File: src/rtl/reg_hazard_pkg.sv
// rtl/reg_hazard_pkg.sv - shared constants and tag-slot type for reg_hazard_unit
//
// Purpose : register-index constants, forward-select encodings, the tag-slot
//           record tracked through EX/MEM/WB, and the forward-priority helper.
// Ports   : none (package).
// Config  : REG_HAZARD_FORWARD_EN (consumed by reg_hazard_unit).
package reg_hazard_pkg;

   localparam int REG_IDX_W    = 6;
   localparam int MULDIV_CNT_W = 6;

   localparam logic [REG_IDX_W-1:0] HILO_REG = 6'd33;

   localparam logic [1:0] FWD_REGFILE = 2'd0;
   localparam logic [1:0] FWD_EXMEM   = 2'd1;
   localparam logic [1:0] FWD_MEMWB   = 2'd2;

   typedef struct packed {
      logic                 valid;
      logic [REG_IDX_W-1:0] wr;
      logic                 load;
   } tag_slot_t;

   localparam tag_slot_t TAG_BUBBLE = '{valid: 1'b0, wr: '0, load: 1'b0};

   // The younger producer (EX) holds the newest value, so it beats MEM.
   function automatic logic [1:0] fwd_select(input logic hit_ex, input logic hit_mem);
      if (hit_ex)
         return FWD_EXMEM;
      else if (hit_mem)
         return FWD_MEMWB;
      else
         return FWD_REGFILE;
   endfunction

endpackage

File: src/rtl/reg_hazard_unit_tag_cmp.sv
// rtl/reg_hazard_unit_tag_cmp.sv - two read indices against one in-flight tag slot
//
// Purpose : hazard_tag_cmp; reports whether each ID read index matches a slot.
//           Index 0 never matches, so a slot with wr==0 never matches either.
// Ports   : rr1, rr2    - ID read indices
//           slot_valid  - slot holds a real instruction
//           slot_wr     - slot destination index
//           hit1, hit2  - rr1 / rr2 match the slot
module hazard_tag_cmp
   import reg_hazard_pkg::*;
(
   input  logic [REG_IDX_W-1:0] rr1,
   input  logic [REG_IDX_W-1:0] rr2,
   input  logic                 slot_valid,
   input  logic [REG_IDX_W-1:0] slot_wr,
   output logic                 hit1,
   output logic                 hit2
);

   assign hit1 = slot_valid && (rr1 != '0) && (rr1 == slot_wr);
   assign hit2 = slot_valid && (rr2 != '0) && (rr2 == slot_wr);

endmodule

File: src/rtl/reg_hazard_unit.sv
// rtl/reg_hazard_unit.sv - ID-stage data-hazard scoreboard with stall and forward selects
//
// Purpose : tracks destination tags through EX/MEM/WB, raises load-use and
//           HI/LO-busy stalls, registers EX operand forward selects.
// Config  : REG_HAZARD_FORWARD_EN - when defined, EX/MEM and MEM/WB forwarding is
//           used; otherwise forward selects stay 0 and any EX/MEM match stalls.
// Params  : MULDIV_LAT   - cycles the HI/LO unit stays busy after a muldiv enters EX (1..63)
// Ports   : clk, rst     - clock, synchronous active-high reset
//           id_valid     - ID instruction is real
//           id_rr1/2     - ID read indices
//           id_wr        - ID write index (0 = none)
//           id_is_load   - ID instruction is a load
//           id_is_muldiv - ID instruction is MULTU/DIVU
//           flush        - kill ID, EX and MEM
//           stall        - hold IF/ID, bubble into EX (combinational)
//           ex_fwd_a/b   - registered operand source for the instruction in EX
//           muldiv_busy  - HI/LO unit counter non-zero
module reg_hazard_unit
   import reg_hazard_pkg::*;
#(
   parameter int MULDIV_LAT = 4
)(
   input  logic                 clk,
   input  logic                 rst,
   input  logic                 id_valid,
   input  logic [REG_IDX_W-1:0] id_rr1,
   input  logic [REG_IDX_W-1:0] id_rr2,
   input  logic [REG_IDX_W-1:0] id_wr,
   input  logic                 id_is_load,
   input  logic                 id_is_muldiv,
   input  logic                 flush,
   output logic                 stall,
   output logic [1:0]           ex_fwd_a,
   output logic [1:0]           ex_fwd_b,
   output logic                 muldiv_busy
);

   localparam logic [MULDIV_CNT_W-1:0] LAT_LOAD = MULDIV_CNT_W'(MULDIV_LAT);

   tag_slot_t                 ex_slot;
   tag_slot_t                 mem_slot;
   tag_slot_t                 wb_slot;
   logic [MULDIV_CNT_W-1:0]   muldiv_cnt;

   logic ex_hit1, ex_hit2, mem_hit1, mem_hit2;
   logic data_hazard, hilo_conflict, issue;

   hazard_tag_cmp u_cmp_ex (
      .rr1        (id_rr1),
      .rr2        (id_rr2),
      .slot_valid (ex_slot.valid),
      .slot_wr    (ex_slot.wr),
      .hit1       (ex_hit1),
      .hit2       (ex_hit2)
   );

   hazard_tag_cmp u_cmp_mem (
      .rr1        (id_rr1),
      .rr2        (id_rr2),
      .slot_valid (mem_slot.valid),
      .slot_wr    (mem_slot.wr),
      .hit1       (mem_hit1),
      .hit2       (mem_hit2)
   );

`ifdef REG_HAZARD_FORWARD_EN
   // Only a load in EX cannot be forwarded in time.
   assign data_hazard = (ex_hit1 || ex_hit2) && ex_slot.load;
`else
   // Without forwarding the consumer waits until the producer reaches WB.
   assign data_hazard = ex_hit1 || ex_hit2 || mem_hit1 || mem_hit2;
`endif

   assign muldiv_busy = (muldiv_cnt != '0);

   // A muldiv implicitly writes HI/LO, so it also waits for the unit.
   assign hilo_conflict = muldiv_busy &&
                          ((id_rr1 == HILO_REG) || (id_rr2 == HILO_REG) ||
                           (id_wr == HILO_REG) || id_is_muldiv);

   assign stall = id_valid && !flush && (data_hazard || hilo_conflict);
   assign issue = id_valid && !flush && !stall;

   always_ff @(posedge clk) begin
      if (rst) begin
         ex_slot  <= TAG_BUBBLE;
         mem_slot <= TAG_BUBBLE;
         wb_slot  <= TAG_BUBBLE;
      end else begin
         wb_slot  <= mem_slot;
         mem_slot <= flush ? TAG_BUBBLE : ex_slot;
         if (issue)
            ex_slot <= '{valid: 1'b1, wr: id_wr, load: id_is_load};
         else
            ex_slot <= TAG_BUBBLE;
      end
   end

   // Flush leaves the counter alone: a muldiv already in the unit still completes.
   always_ff @(posedge clk) begin
      if (rst)
         muldiv_cnt <= '0;
      else if (issue && id_is_muldiv)
         muldiv_cnt <= LAT_LOAD;
      else if (muldiv_cnt != '0)
         muldiv_cnt <= muldiv_cnt - 1'b1;
   end

`ifdef REG_HAZARD_FORWARD_EN
   always_ff @(posedge clk) begin
      if (rst || !issue) begin
         ex_fwd_a <= FWD_REGFILE;
         ex_fwd_b <= FWD_REGFILE;
      end else begin
         ex_fwd_a <= fwd_select(ex_hit1, mem_hit1);
         ex_fwd_b <= fwd_select(ex_hit2, mem_hit2);
      end
   end
`else
   assign ex_fwd_a = FWD_REGFILE;
   assign ex_fwd_b = FWD_REGFILE;
`endif

   // WB is tracked for pipeline bookkeeping but needs no compare: the regfile
   // writes before it is read. MEM's load flag likewise has no consumer.
   logic unused_tag_bits;
   assign unused_tag_bits = ^{wb_slot, mem_slot.load};

endmodule

File: config.mk
export PLATFORM = asap7
export DESIGN_NAME = reg_hazard_unit
export DESIGN_NICKNAME = d
export VERILOG_FILES = /design/src/rtl/reg_hazard_pkg.sv /design/src/rtl/reg_hazard_unit_tag_cmp.sv /design/src/rtl/reg_hazard_unit.sv
export SDC_FILE = /design/constraint.sdc
export NUM_CORES = 1
export LEC_CHECK = 0
export ABC_AREA = 1
export BUFFER_PORTS_ARGS = -buffer_cell BUFx3_ASAP7_75t_R
export CAP_MARGIN = 20
export CORE_ASPECT_RATIO = 0.7
export CORE_MARGIN = 0.75
export CORE_UTILIZATION = 35
export CORNER = TC
export CTS_BUF_LIST = BUFx4_ASAP7_75t_R
export DETAILED_ROUTE_END_ITERATION = 16
export RECOVER_POWER = 100
export SYNTH_ARGS = -nofsm -noshare
export SYNTH_HDL_FRONTEND = slang
export SYNTH_SLANG_ARGS = --single-unit
File: constraint.sdc
# times in ps, capacitances in fF
create_clock -name clk -period 310 [get_ports clk]
set_clock_uncertainty 15 [all_clocks]
set_input_delay 0 -clock clk [delete_from_list [all_inputs] [get_ports clk]]
set_output_delay 0 -clock clk [all_outputs]
set_load 1 [all_outputs]
=== Word-level counts from Yosys, hierarchy flattened ===
Index checks and enable logic that the tools add are counted.

* Register bits: 20
* Output and inout port bits: 6
* Word-level logic and storage cells: 47

* $add $sub $neg: 1
* Equal/unequal tests: 7
* Mux-type cells: 3
* Bitwise logic cells: 1
* Reduce and logical (&&, ||, !) cells: 29

{| class="wikitable"
|+ Operators by type and width
! cell !! count
|-
| 6-bit equality test || 4
|-
| 6-bit equality test, second input constant || 3
|-
| 6-bit nonzero test || 3
|-
| 1-bit logical AND || 13
|-
| 8-bit 2-to-1 mux || 1
|-
| 1-bit logical OR || 7
|-
| 3-bit 2-to-1 mux || 2
|-
| 2-bit OR reduction || 3
|-
| 6-bit by 1-bit subtractor with 6-bit output, second input constant || 1
|-
| 1-bit zero test || 2
|-
| 2-bit nonzero test || 1
|-
| 1-bit NOT || 1
|}

=== Depth between registers and ports, before layout ===
Gate-level depths: netlist of run 1.

* Depth after elaboration: 12
* Mapped depth: 11

=== Hierarchy ===
Synthesis of run 1 repeated with hierarchy kept, for this count alone.

* Cell total of the unflattened synthesis: 175
* Area, all modules: 21.753 um2

{| class="wikitable"
|+ By module, submodules not included
! module !! instances !! cells each !! area an instance (um2) !! seq. area each (um2)
|-
| reg_hazard_unit || 1 || 113 || 13.968 || 5.832
|-
| hazard_tag_cmp || 2 || 31 || 3.893 || 0.000
|}

=== Worst setup path before layout of run 1 ===
Ideal clock, no wire load.

* Path type: register to register
* From: register muldiv_cnt[0]
* To: register muldiv_cnt[0]
* Setup time: 21.3 ps
* Arrival: 233.3 ps
* Required time: 273.7 ps
* Path slack: 40.3 ps
* Cell stages (with the launch flop): 9
* Buffers on the path: 0
* Period minus slack after synthesis: 269.7 ps
* Cells stage by stage: DFFHQNx1 AND3x2 NAND3x2 NOR2x2 AOI21x1 NOR2x2 NAND3x2 OAI21x1 NOR2x1

* Cells in the longest elaborated chain, start to end: 8
* Elaborated cells between the ends (all ways): 9
* Classes of those cells: add/sub (1); reduce/logical (8)

{| class="wikitable"
|+ Ends and longest elaborated chain
! element !! line !! RTL
|-
| from (decl) || reg_hazard_unit.sv:43 || <nowiki>logic [MULDIV_CNT_W-1:0] muldiv_cnt;</nowiki>
|-
| from (signal assigned) || reg_hazard_unit.sv:106 || <nowiki>muldiv_cnt <= muldiv_cnt - 1'b1;</nowiki>
|-
| 6-bit nonzero test || reg_hazard_unit.sv:74, reg_hazard_unit.sv:105 ||
|-
| 1-bit logical AND || reg_hazard_unit.sv:77 || <nowiki>assign hilo_conflict = muldiv_busy &&</nowiki>
|-
| 1-bit logical OR || reg_hazard_unit.sv:81 || <nowiki>assign stall = id_valid && !flush && (data_hazard || hilo_conflict);</nowiki>
|-
| 1-bit logical AND || reg_hazard_unit.sv:81 ||
|-
| 1-bit zero test || reg_hazard_unit.sv:82 || <nowiki>assign issue = id_valid && !flush && !stall;</nowiki>
|-
| 1-bit logical AND || reg_hazard_unit.sv:82 ||
|-
| 1-bit logical AND || reg_hazard_unit.sv:103 || <nowiki>else if (issue && id_is_muldiv)</nowiki>
|-
| 2-bit OR reduction (no source line) || n/a ||
|}

Parallel ways exist; a longest one is shown, timed or not.
A chain may end at the register's enable or synchronous reset.

=== Final worst setup path of run 1 ===
* From: register ex_slot[5] (netlist name)
* To: output stall

* Cells in the longest elaborated chain, start to end: 7
* Elaborated cells between the ends (all ways): 9
* Classes of those cells: eq/ne (2); reduce/logical (7)

{| class="wikitable"
|+ Ends and longest elaborated chain
! element !! line !! RTL
|-
| from (decl) || reg_hazard_unit.sv:40 || <nowiki>tag_slot_t ex_slot;</nowiki>
|-
| from (signal assigned) || reg_hazard_unit.sv:93 || <nowiki>ex_slot <= '{valid: 1'b1, wr: id_wr, load: id_is_load};</nowiki>
|-
| 6-bit equality test, on equally long branches || reg_hazard_unit_tag_cmp.sv:20, reg_hazard_unit_tag_cmp.sv:21 ||
|-
| 1-bit logical AND, on equally long branches || reg_hazard_unit_tag_cmp.sv:20, reg_hazard_unit_tag_cmp.sv:21 ||
|-
| 1-bit logical OR (*) (3 in series) || reg_hazard_unit.sv:71 || <nowiki>assign data_hazard = ex_hit1 || ex_hit2 || mem_hit1 || mem_hit2;</nowiki>
|-
| 1-bit logical OR (*) || reg_hazard_unit.sv:81 ||
|-
| 1-bit logical AND (*) || reg_hazard_unit.sv:81 ||
|-
| to (decl) || reg_hazard_unit.sv:32 || <nowiki>output logic stall,</nowiki>
|}

Mark *: on every way between the ends. The rest lies on a longest branch, timed or not.

==> impl_metrics.env, run 1 <==
export IMPL_root_buffer="BUFx4"
export IMPL_drt_iter0_drc=18
export IMPL_finalNonFillerCells=254
export IMPL_placedInstanceArea_sq_um=23.1
export IMPL_syn_avg_cell_area_sq_um=0.131
export IMPL_placementRows=23
export IMPL_hp_class="in -> reg"
export IMPL_grt_start_max_net_pins=13
export IMPL_sw_frac_of_total=0.361
export IMPL_ir_worst_vdd_mv=2.94
export IMPL_die_w_um=10.5
export IMPL_drc=0
export IMPL_critPathArrivalTime_ps=284
export IMPL_synth_comb_area_leader="simple AND/OR/NAND/NOR gates"
export IMPL_grt_pass1_wl_um=539
export IMPL_coreArea_sq_um=56.0
export IMPL_hold_depth=5
export IMPL_status="finished clean"
export IMPL_setup_violations=0
export IMPL_post_cts_resized=0
export IMPL_yosysUniqueCellTypes=26
export IMPL_clock_path_buffers=2
export IMPL_grt_pass1_vias=1333
export IMPL_fp_dieArea_sq_um=82.3
export IMPL_syn_area_sq_um=20.0
export IMPL_ff2ff_setup_slack_ps=16
export IMPL_cp_required_ps=295
export IMPL_m2_length_um=145
export IMPL_crit_path_end_kind="primary output"
export IMPL_layout_commonest_cell="BUFx2"
export IMPL_avgViaCountPerCell=5.09
export IMPL_synth_xor_area_frac=0.145
export IMPL_power_internal_uw=191
export IMPL_routabilityCongestion=0.507
export IMPL_synth_top_area_share=0.292
export IMPL_max_slew_margin=0.811
export IMPL_pwr_share_comb=0.493
export IMPL_fin_crit_sh=0.964
export IMPL_power_density_mw_per_mm2=11700
export IMPL_grt_usage=0.0522
export IMPL_synthAdderAreaFrac=0
export IMPL_final_nets=233
export IMPL_pwr_share_clk=0.140
export IMPL_cts_sinks=20
export IMPL_min_period_ps=299
export IMPL_hpwl_um=281
export IMPL_ios=30
export IMPL_drt_wl_total_um=328
export IMPL_cts_clk_slew_worst_paths_ps=22
export IMPL_syn2layout_area_growth_pct=28.7
export IMPL_leakagePower_uw=0.0211
export IMPL_path_class="reg -> out"
export IMPL_clk_latency_ps=51
export IMPL_htree_levels=1
export IMPL_ant_nets=0
export IMPL_overflow=0
export IMPL_dr_wl_m4_um=14
export IMPL_tightest_slew_ps=60.4
export IMPL_initial_core_util=0.357
export IMPL_switchingPower_uw=108
export IMPL_numCtsBuffers=3
export IMPL_drive_gt1_frac=0.471
export IMPL_cap_violations=0
export IMPL_slew_viol_final=0
export IMPL_max_freq_ghz=3.35
export IMPL_m3_length_um=155
export IMPL_yosys_area_top_type="DFFHQNx1"
export IMPL_vias=1292
export IMPL_dp_cells=220
export IMPL_dr_pass1_iters=3
export IMPL_diodes=0
export IMPL_avgRoutedWirePerCell_um=1.29
export IMPL_finalHoldViolCount=0
export IMPL_stdcell_area_sq_um=25.7
export IMPL_cts_tree="built"
export IMPL_synth_simple_area_share=0.413
export IMPL_syn_inst=152
export IMPL_die_h_um=7.82
export IMPL_yosys_top_cells_area="DFFHQNx1 (29%), XOR2x2 (10%), NOR2x1 (9.2%)"
export IMPL_ys_seq_area_frac=0.292
export IMPL_cp_max_fo=3
export IMPL_portBuffers=24
export IMPL_synth_compound_area_share=0.0912
export IMPL_yosys_warnings=1
export IMPL_seq_power_share=0.367
export IMPL_ff2ff_path_depth=9
export IMPL_ys_seq_elements=20
export IMPL_tns_ps=0
export IMPL_start_kind="flip-flop"
export IMPL_layout_common_cells="BUFx2 (28), BUFx3 (26), NOR2x1 (21)"
==> path summary, 6_finish.rpt <==
check                              from                endpoint
max               ex_slot[5]$_SDFF_PP0_                   stall
min                            id_wr[0]   ex_slot[1]$_SDFF_PP0_
max reg2reg  muldiv_cnt[0]$_SDFFE_PP0P_   ex_slot[2]$_SDFF_PP0_
min reg2reg       ex_slot[3]$_SDFF_PP0_  mem_slot[3]$_SDFF_PP0_
==> repair_timing <==
item / CTS / global route
setup buffers: 0 / 2
hold endpoints to repair: 20 / 0
hold buffers: 28 / 0
setup endpoints to repair: 0 / 1
==> through the flow <==
stage / power (uW) / hold WS, ps / utilization / setup WS [ps]
2_1_floorplan: 225 / -20.3 / - / 40.3
3_3_place_gp: 246 / 0.449 / 0.413 / 29.7
3_5_place_dp: 249 / 0.275 / 0.413 / 24.3
4_1_cts: 298 / 1.16 / 0.456 / 8.15
5_1_grt: 312 / 0.116 / 0.459 / -1.82
6_report: 299 / 1.55 / 0.459 / 11.3
==> metal layers <==
| metal | global-route usage | vias to the layer above | part of all wire |
|---|---|---|---|
| M7 | 0 | - | 0 |
| M6 | 0 | 0 | 0 |
| M5 | 0.0195 | 0 | 0.040 |
| M4 | 0.00933 | 13 | 0.043 |
| M3 | 0.109 | 43 | 0.47 |
| M2 | 0.115 | 660 | 0.44 |
| M1 | - | 576 | - |
==> cell families after synthesis <==
family | Yosys count
and+or+nand+nor | 77
DFF | 20
buffers and inverters | 20
xor gates and xnor gates | 18
AOI/OAI and AO/OA | 16
other | 1
==> sequential cells by signal, indices dropped and copies added (netlist names) <==
name / cells
ex_slot: 7
mem_slot: 7
muldiv_cnt: 6
==> critical path: stages, from the launching register on <==
cell and delay [ps]:
DFFHQNx1 67, XOR2x2 40, AND3x1 27, NAND2x1 12, AOI21x1 23, NOR3x1 28
NOR2x1 15, BUFx3 19
==> cell type report <==
cell class,count,area (sq um)
multi-input cells,111,13.0
well taps,46,1.34
clock inverters,1,0.0729
tie cells,4,0.175
fillers,295,30.3
inverters,15,0.685
repair buffers,54,4.32
clock buffers,3,0.306
flip-flops and latches,20,5.83
==> cell usage after synthesis <==
| library cell | count |
|---|---|
| TIELOx1 | 1 |
| NAND3x2 | 2 |
| XOR2x2 | 13 |
| OR2x2 | 3 |
| INVx1 | 13 |
| NAND2x1 | 20 |
| NOR2x2 | 3 |
| XNOR2x2 | 4 |
| AOI21x1 | 8 |
| AND3x1 | 10 |
| BUFx6f | 1 |
| NAND3x1 | 3 |
| OA22x2 | 1 |
| AO21x1 | 2 |
| AND3x2 | 1 |
| OAI21x1 | 4 |
| DFFHQNx1 | 20 |
| XOR2x1 | 1 |
| BUFx2 | 4 |
| AND2x4 | 6 |
| OA21x2 | 1 |
| NOR2x1 | 21 |
| NAND2x2 | 1 |
| INVx2 | 2 |
| NOR3x1 | 4 |
| AND2x2 | 3 |
==> power groups by stage <==
stage               registers, uW  logic (uW)  clock network [uW]
floorplan                     112         113                   0
global placement              113         134                   0
detailed placement            113         136                   0
CTS                           110         145                42.7
global route                  111         155                45.7
finish                        110         148                42.1
No activity file was read; power rests on OpenSTA's default activity.
==> inputs of run 2 (changes only) <==
ABC_AREA = unset   (was 1)
==> run 2 against run 1 <==
  * Clock-buffer cell count is the same
  * Via count shrank 4.0%
  * Non-clock buffer count grew 8
  * Core utilization grew 2.8 points
  * Synthesized cell count shrank 24%
  * Sequential power shrank 5%
  * Critical endpoint unchanged
  * Largest power group unchanged
==> impl_metrics.env, run 2 <==
export IMPL_tns_ps=0
export IMPL_dp_cells=180
export IMPL_synth_most_common_cell="DFFHQNx1"
export IMPL_critPathMaxStageDelay_ps=70
export IMPL_cts_tree="built"
export IMPL_max_freq_ghz=3.35
export IMPL_cp_required_ps=295
export IMPL_dr_pass1_iters=4
export IMPL_finalPower_uw=259
export IMPL_syn2layout_area_growth_pct=36.1
export IMPL_cp_slowest_cell="DFFHQNx1"
export IMPL_setup_violations=0
export IMPL_path_class="reg -> out"
export IMPL_avgRoutedWirePerCell_um=1.47
export IMPL_overflow=0
export IMPL_layout_common_cells="BUFx2 (39), BUFx3 (23), DFFHQNx1 (20)"
export IMPL_yosysUniqueCellTypes=25
export IMPL_switchingPower_uw=86.7
export IMPL_die_w_um=9.77
export IMPL_syn_area_sq_um=16.8
export IMPL_finalHoldViolCount=0
export IMPL_min_period_ps=298
export IMPL_yosys_warnings=1
export IMPL_drive_gt1_frac=0.511
export IMPL_power_density_mw_per_mm2=11400
export IMPL_crit_path_end_kind="primary output"
export IMPL_leakagePower_uw=0.0182
export IMPL_drt_wl_total_um=327
export IMPL_yosys_area_top_type="DFFHQNx1"
export IMPL_slew_viol_final=0
export IMPL_ant_nets=0
export IMPL_routabilityCongestion=0.546
export IMPL_initial_core_util=0.358
export IMPL_power_internal_uw=172
export IMPL_pwr_share_clk=0.170
export IMPL_cap_violations=0
export IMPL_placedInstanceArea_sq_um=19.9
export IMPL_clk_latency_ps=53
export IMPL_critPathArrivalTime_ps=283
export IMPL_hp_class="in -> reg"
export IMPL_avgViaCountPerCell=5.59
export IMPL_path_delay_family="flip-flops"
export IMPL_ios=30
export IMPL_cts_clk_slew_worst_paths_ps=24
export IMPL_placementRows=21
export IMPL_finalNonFillerCells=222
export IMPL_max_slew_margin=0.839
export IMPL_seq_power_share=0.407
export IMPL_cp_max_fo=3
export IMPL_grt_start_max_net_pins=13
export IMPL_netlist_top_cells_count="DFFHQNx1 (20), XNOR2x2 (13), XNOR2x1 (12)"
export IMPL_status="finished clean"
export IMPL_final_nets=205
export IMPL_synth_ff_type="DFFHQNx1"
export IMPL_post_place_ws_ps=35.8
export IMPL_synth_top_area_share=0.348
export IMPL_syn_inst=116
export IMPL_coreArea_sq_um=46.8
export IMPL_pwr_share_comb=0.423
export IMPL_vias=1240
export IMPL_hpwl_um=237
export IMPL_drt_iter0_drc=13
export IMPL_path_cells="XNOR2x2 > OR3x1 > OAI22x1 > AOI221x1 > NOR2x1 > BUFx3"
export IMPL_sw_frac_of_total=0.335
export IMPL_grt_pass1_wl_um=523
export IMPL_rsz0062_at_grt="false"
export IMPL_root_buffer="BUFx4"
export IMPL_grt_pass1_vias=1249
export IMPL_largestRegisters="ex_slot (7), mem_slot (7), muldiv_cnt (6)"
export IMPL_drc=0
export IMPL_path_buf_inv=1
export IMPL_cts_sinks=20
export IMPL_ys_async_sr_fraction=0
export IMPL_fp_dieArea_sq_um=71.2
export IMPL_grt_usage=0.0599
export IMPL_fin_crit_sh=0.962
export IMPL_syn_avg_cell_area_sq_um=0.145
export IMPL_start_kind="flip-flop"
export IMPL_die_h_um=7.29
export IMPL_tightest_slew_ps=51.5
export IMPL_ys_seq_area_frac=0.348
export IMPL_stdcell_area_sq_um=22.8
export IMPL_clock_path_buffers=2
export IMPL_ir_worst_vdd_mv=4.21
export IMPL_htree_levels=1
export IMPL_portBuffers=24
export IMPL_layout_commonest_cell="BUFx2"
export IMPL_numCtsBuffers=3
export IMPL_diodes=0
export IMPL_fin_ws_ps=11.6
export IMPL_ys_seq_elements=20
export IMPL_yosys_top_cells_area="DFFHQNx1 (35%), XNOR2x1 (13%), XNOR2x2 (12%)"
==> run 2: cell types whose count changed after synthesis, moves of 7 or more <==
cell,before,now
NAND2x1,20,6
XOR2x2,13,0
XNOR2x1,0,12
NOR2x1,21,10
XNOR2x2,4,13
OR3x1,0,8
AND3x1,10,3
AOI21x1,8,1
OR4x1,0,7
==> run 2: final timing paths <==
path / start / end / slack (ps) / depth (start not counted)
worst min-delay path: id_valid / ex_slot[7]$_SDFF_PP0_ / 2 / 4
worst max register to register: muldiv_cnt[1]$_SDFFE_PP0P_ / ex_slot[3]$_SDFF_PP0_ / 15 / 7
worst min register to register: ex_slot[7]$_SDFF_PP0_ / mem_slot[7]$_SDFF_PP0_ / 44 / 1
worst max-delay path: ex_slot[5]$_SDFF_PP0_ / stall / 12 / 6
==> run 2: worst register-to-register path: cells and delay by family (launching register included) <==
| kind | cells | stage delay [ps] |
|---|---|---|
| AO/OA/AOI/OAI | 2 | 47 |
| buffers and inverters | 2 | 48 |
| flip-flops | 1 | 70 |
| AND/OR/NAND/NOR | 3 | 106 |
==> run 2: kinds of logic (layout without fill, tap and decap cells) <==
family / Yosys count / in the layout / synth area share
simple gates: 45 / 45 / 0.263
xor+xnor: 25 / 25 / 0.250
flops: 20 / 20 / 0.348
compound gates: 13 / 13 / 0.0974
buf+inv: 12 / 73 / 0.0400
other cells: 1 / 4 / 0.00261
==> run 2: layout make-up <==
type	count	area, sq um
Inverter	7	0.306
Clock inverter	1	0.0729
Tap cell	42	1.22
Clock buffer	3	0.306
Timing Repair Buffer	62	4.86
Multi-Input combinational cell	83	10.0
Sequential cell	20	5.83
Fill cell	237	24.0
Tie cell	4	0.175
==> run 2: power groups by stage <==
stage	combinational [uW]	sequential (uW)	clock, uW
6_report	110	105	44.1
5_1_grt	115	106	47.4
4_1_cts	112	106	44.7
3_5_place_dp	99.9	110	0
3_3_place_gp	98.5	110	0
2_1_floorplan	78.2	108	0
==> run 2: metrics by stage <==
step / hold slack [ps] / utilization
finish: 1.54 / 0.487
global route: 3.18 / 0.487
CTS: 0.348 / 0.488
detailed placement: 2.70 / 0.424
global placement: 2.55 / 0.424
floorplan: -17.8 / -
==> run 2: routing by layer <==
layer	routed length, um	track usage	share of wire
M2	137	0.128	0.42
M3	156	0.124	0.48
M4	18	0.0169	0.055
M5	15	0.0242	0.046
M6	0	0	0
M7	0	0	0
==> run 2: timing repair <==
item / CTS / global route
setup buffers: 1 / 2
gates resized for setup: 0 / 0
endpoints found under the hold margin: 20 / 0
hold buffers: 35 / 0
pin swaps: 1 / 0
setup endpoints to repair: 1 / 1
==> inputs of run 3 (changes only) <==
PLACE_DENSITY = 0.56   (was unset)
RECOVER_POWER = 25   (was 100)
==> run 3 against run 2 <==
  * Maximum frequency down 1.7%
  * Sequential share of layout area down 1.0 points
  * Clock power about the same
  * Cell count up 3.6%
  * Critical endpoint unchanged
==> impl_metrics.env, run 3 (synthesized netlist as in run 2, its figures left out) <==
export IMPL_status="finished clean"
export IMPL_crit_path_end_kind="primary output"
export IMPL_start_kind="flip-flop"
export IMPL_dr_pass1_iters=2
export IMPL_tightest_slew_ps=52.2
export IMPL_hp_class="in -> reg"
export IMPL_finalNonFillerCells=230
export IMPL_vias=1210
export IMPL_power_density_mw_per_mm2=11500
export IMPL_grt_pass1_wl_um=544
export IMPL_hpwl_um=252
export IMPL_final_nets=213
export IMPL_grt_usage=0.0626
export IMPL_max_freq_ghz=3.29
export IMPL_ant_nets=0
export IMPL_finalPower_uw=275
export IMPL_htree_levels=1
export IMPL_ir_worst_vdd_mv=4.16
export IMPL_routabilityCongestion=0.547
export IMPL_overflow=0
export IMPL_root_buffer="BUFx4"
export IMPL_grt_start_max_net_pins=13
export IMPL_leakagePower_uw=0.0198
export IMPL_placementRows=21
export IMPL_cp_required_ps=295
export IMPL_placedInstanceArea_sq_um=19.9
export IMPL_ios=30
export IMPL_dp_cells=180
export IMPL_cts_clk_slew_worst_paths_ps=24
export IMPL_fp_dieArea_sq_um=71.2
export IMPL_setup_violations=0
export IMPL_die_h_um=7.29
export IMPL_avgRoutedWirePerCell_um=1.48
export IMPL_numCtsBuffers=3
export IMPL_cap_violations=0
export IMPL_min_period_ps=304
export IMPL_clock_path_buffers=2
export IMPL_syn2layout_area_growth_pct=41.9
export IMPL_slew_viol_final=0
export IMPL_drt_wl_total_um=341
export IMPL_avgViaCountPerCell=5.26
export IMPL_stdcell_area_sq_um=23.8
export IMPL_drt_iter0_drc=17
export IMPL_cp_max_fo=3
export IMPL_cts_sinks=20
export IMPL_initial_core_util=0.358
export IMPL_layout_common_cells="BUFx2 (40), BUFx3 (29), DFFHQNx1 (20)"
export IMPL_clk_latency_ps=53
export IMPL_path_class="reg -> out"
export IMPL_finalHoldViolCount=0
export IMPL_die_w_um=9.77
export IMPL_max_slew_margin=0.837
export IMPL_cts_tree="built"
export IMPL_fin_util=0.508
export IMPL_portBuffers=24
export IMPL_critPathArrivalTime_ps=289
export IMPL_fin_crit_sh=0.980
export IMPL_coreArea_sq_um=46.8
export IMPL_largestRegisters="ex_slot (7), mem_slot (7), muldiv_cnt (6)"
export IMPL_drc=0
export IMPL_n_fill_cell=246
export IMPL_layout_commonest_cell="BUFx2"
export IMPL_rsz0062_at_grt="true"
export IMPL_drive_gt1_frac=0.543
export IMPL_diodes=0
export IMPL_grt_pass1_vias=1295
## run 3: cell count changes in the layout (fill, tap and decap cells not counted)
| cell | previous run | this run |
|---|---|---|
| BUFx2 | 39 | 40 |
| BUFx6f | 0 | 1 |
| NOR2x1 | 10 | 9 |
| AND5x1 | 1 | 0 |
| AND5x2 | 0 | 1 |
| NOR2x2 | 0 | 1 |
| BUFx3 | 23 | 29 |
## run 3: what timing repair did
action | CTS | global route
pin swaps | 5 | 5
setup buffers | 5 | 6
endpoints found under the setup margin | 1 | 1
gates resized for setup | 0 | 1
hold buffers | 35 | 0
endpoints found under the hold margin | 20 | 0
cloned | 0 | 0
## run 3: where the power goes
part           switching [uW]  total, uW  internal, uW
clock                    25.1       44.0          18.9
combinational            53.1        124          70.6
sequential               12.6        107          94.2
total                    90.8        275           184
## run 3: worst max-delay path, stage by stage (launching register included)
cell and delay (ps):
DFFHQNx1 72, XNOR2x1 29, OR4x1 39, OAI22x1 18
AOI221x1 25, BUFx6f 25, NOR2x2 9, BUFx3 16
## run 3: worst paths after layout
path | startpoint | to | slack (ps) | cells after the start
hold reg to reg | ex_slot[7]$_SDFF_PP0_ | mem_slot[7]$_SDFF_PP0_ | 44 | 1
setup / recovery | ex_slot[2]$_SDFF_PP0_ | stall | 6 | 7
hold / removal | id_valid | ex_slot[7]$_SDFF_PP0_ | 2 | 4
setup reg to reg | muldiv_cnt[2]$_SDFFE_PP0P_ | ex_slot[2]$_SDFF_PP0_ | 17 | 8
## run 3: metal layers
metal  part of all wire  track usage  wire length [um]  up-vias
M1                    -            -                 -      516
M2                 0.43        0.130               146      636
M3                 0.48        0.133               165       43
M4                0.047       0.0203                16       15
M5                0.038       0.0216                13        0
M6                    0            0                 0        0
M7                    0            0                 0        -
## run 3: layout make-up
cell class,instances,area (sq um),area share
clock buffers,3,0.306,0.0129
clock inverters,1,0.0729,0.00306
inverters,7,0.306,0.0129
multi-input cells,83,10.3,0.432
flip-flops and latches,20,5.83,0.245
well taps,42,1.22,0.0515
tie cells,4,0.175,0.00735
repair buffers,70,5.60,0.235
## run 3: per-stage QoR
step / setup slack (ps) / setup TNS [ps] / hold WS [ps]
floorplan: 52.6 / 0 / -17.8
global placement: 35.2 / 0 / 2.64
detailed placement: 34.2 / 0 / 3.16
CTS: -0.849 / -0.849 / 1.15
global route: -2.89 / -2.89 / 2.38
finish: 6.33 / 0 / 1.57
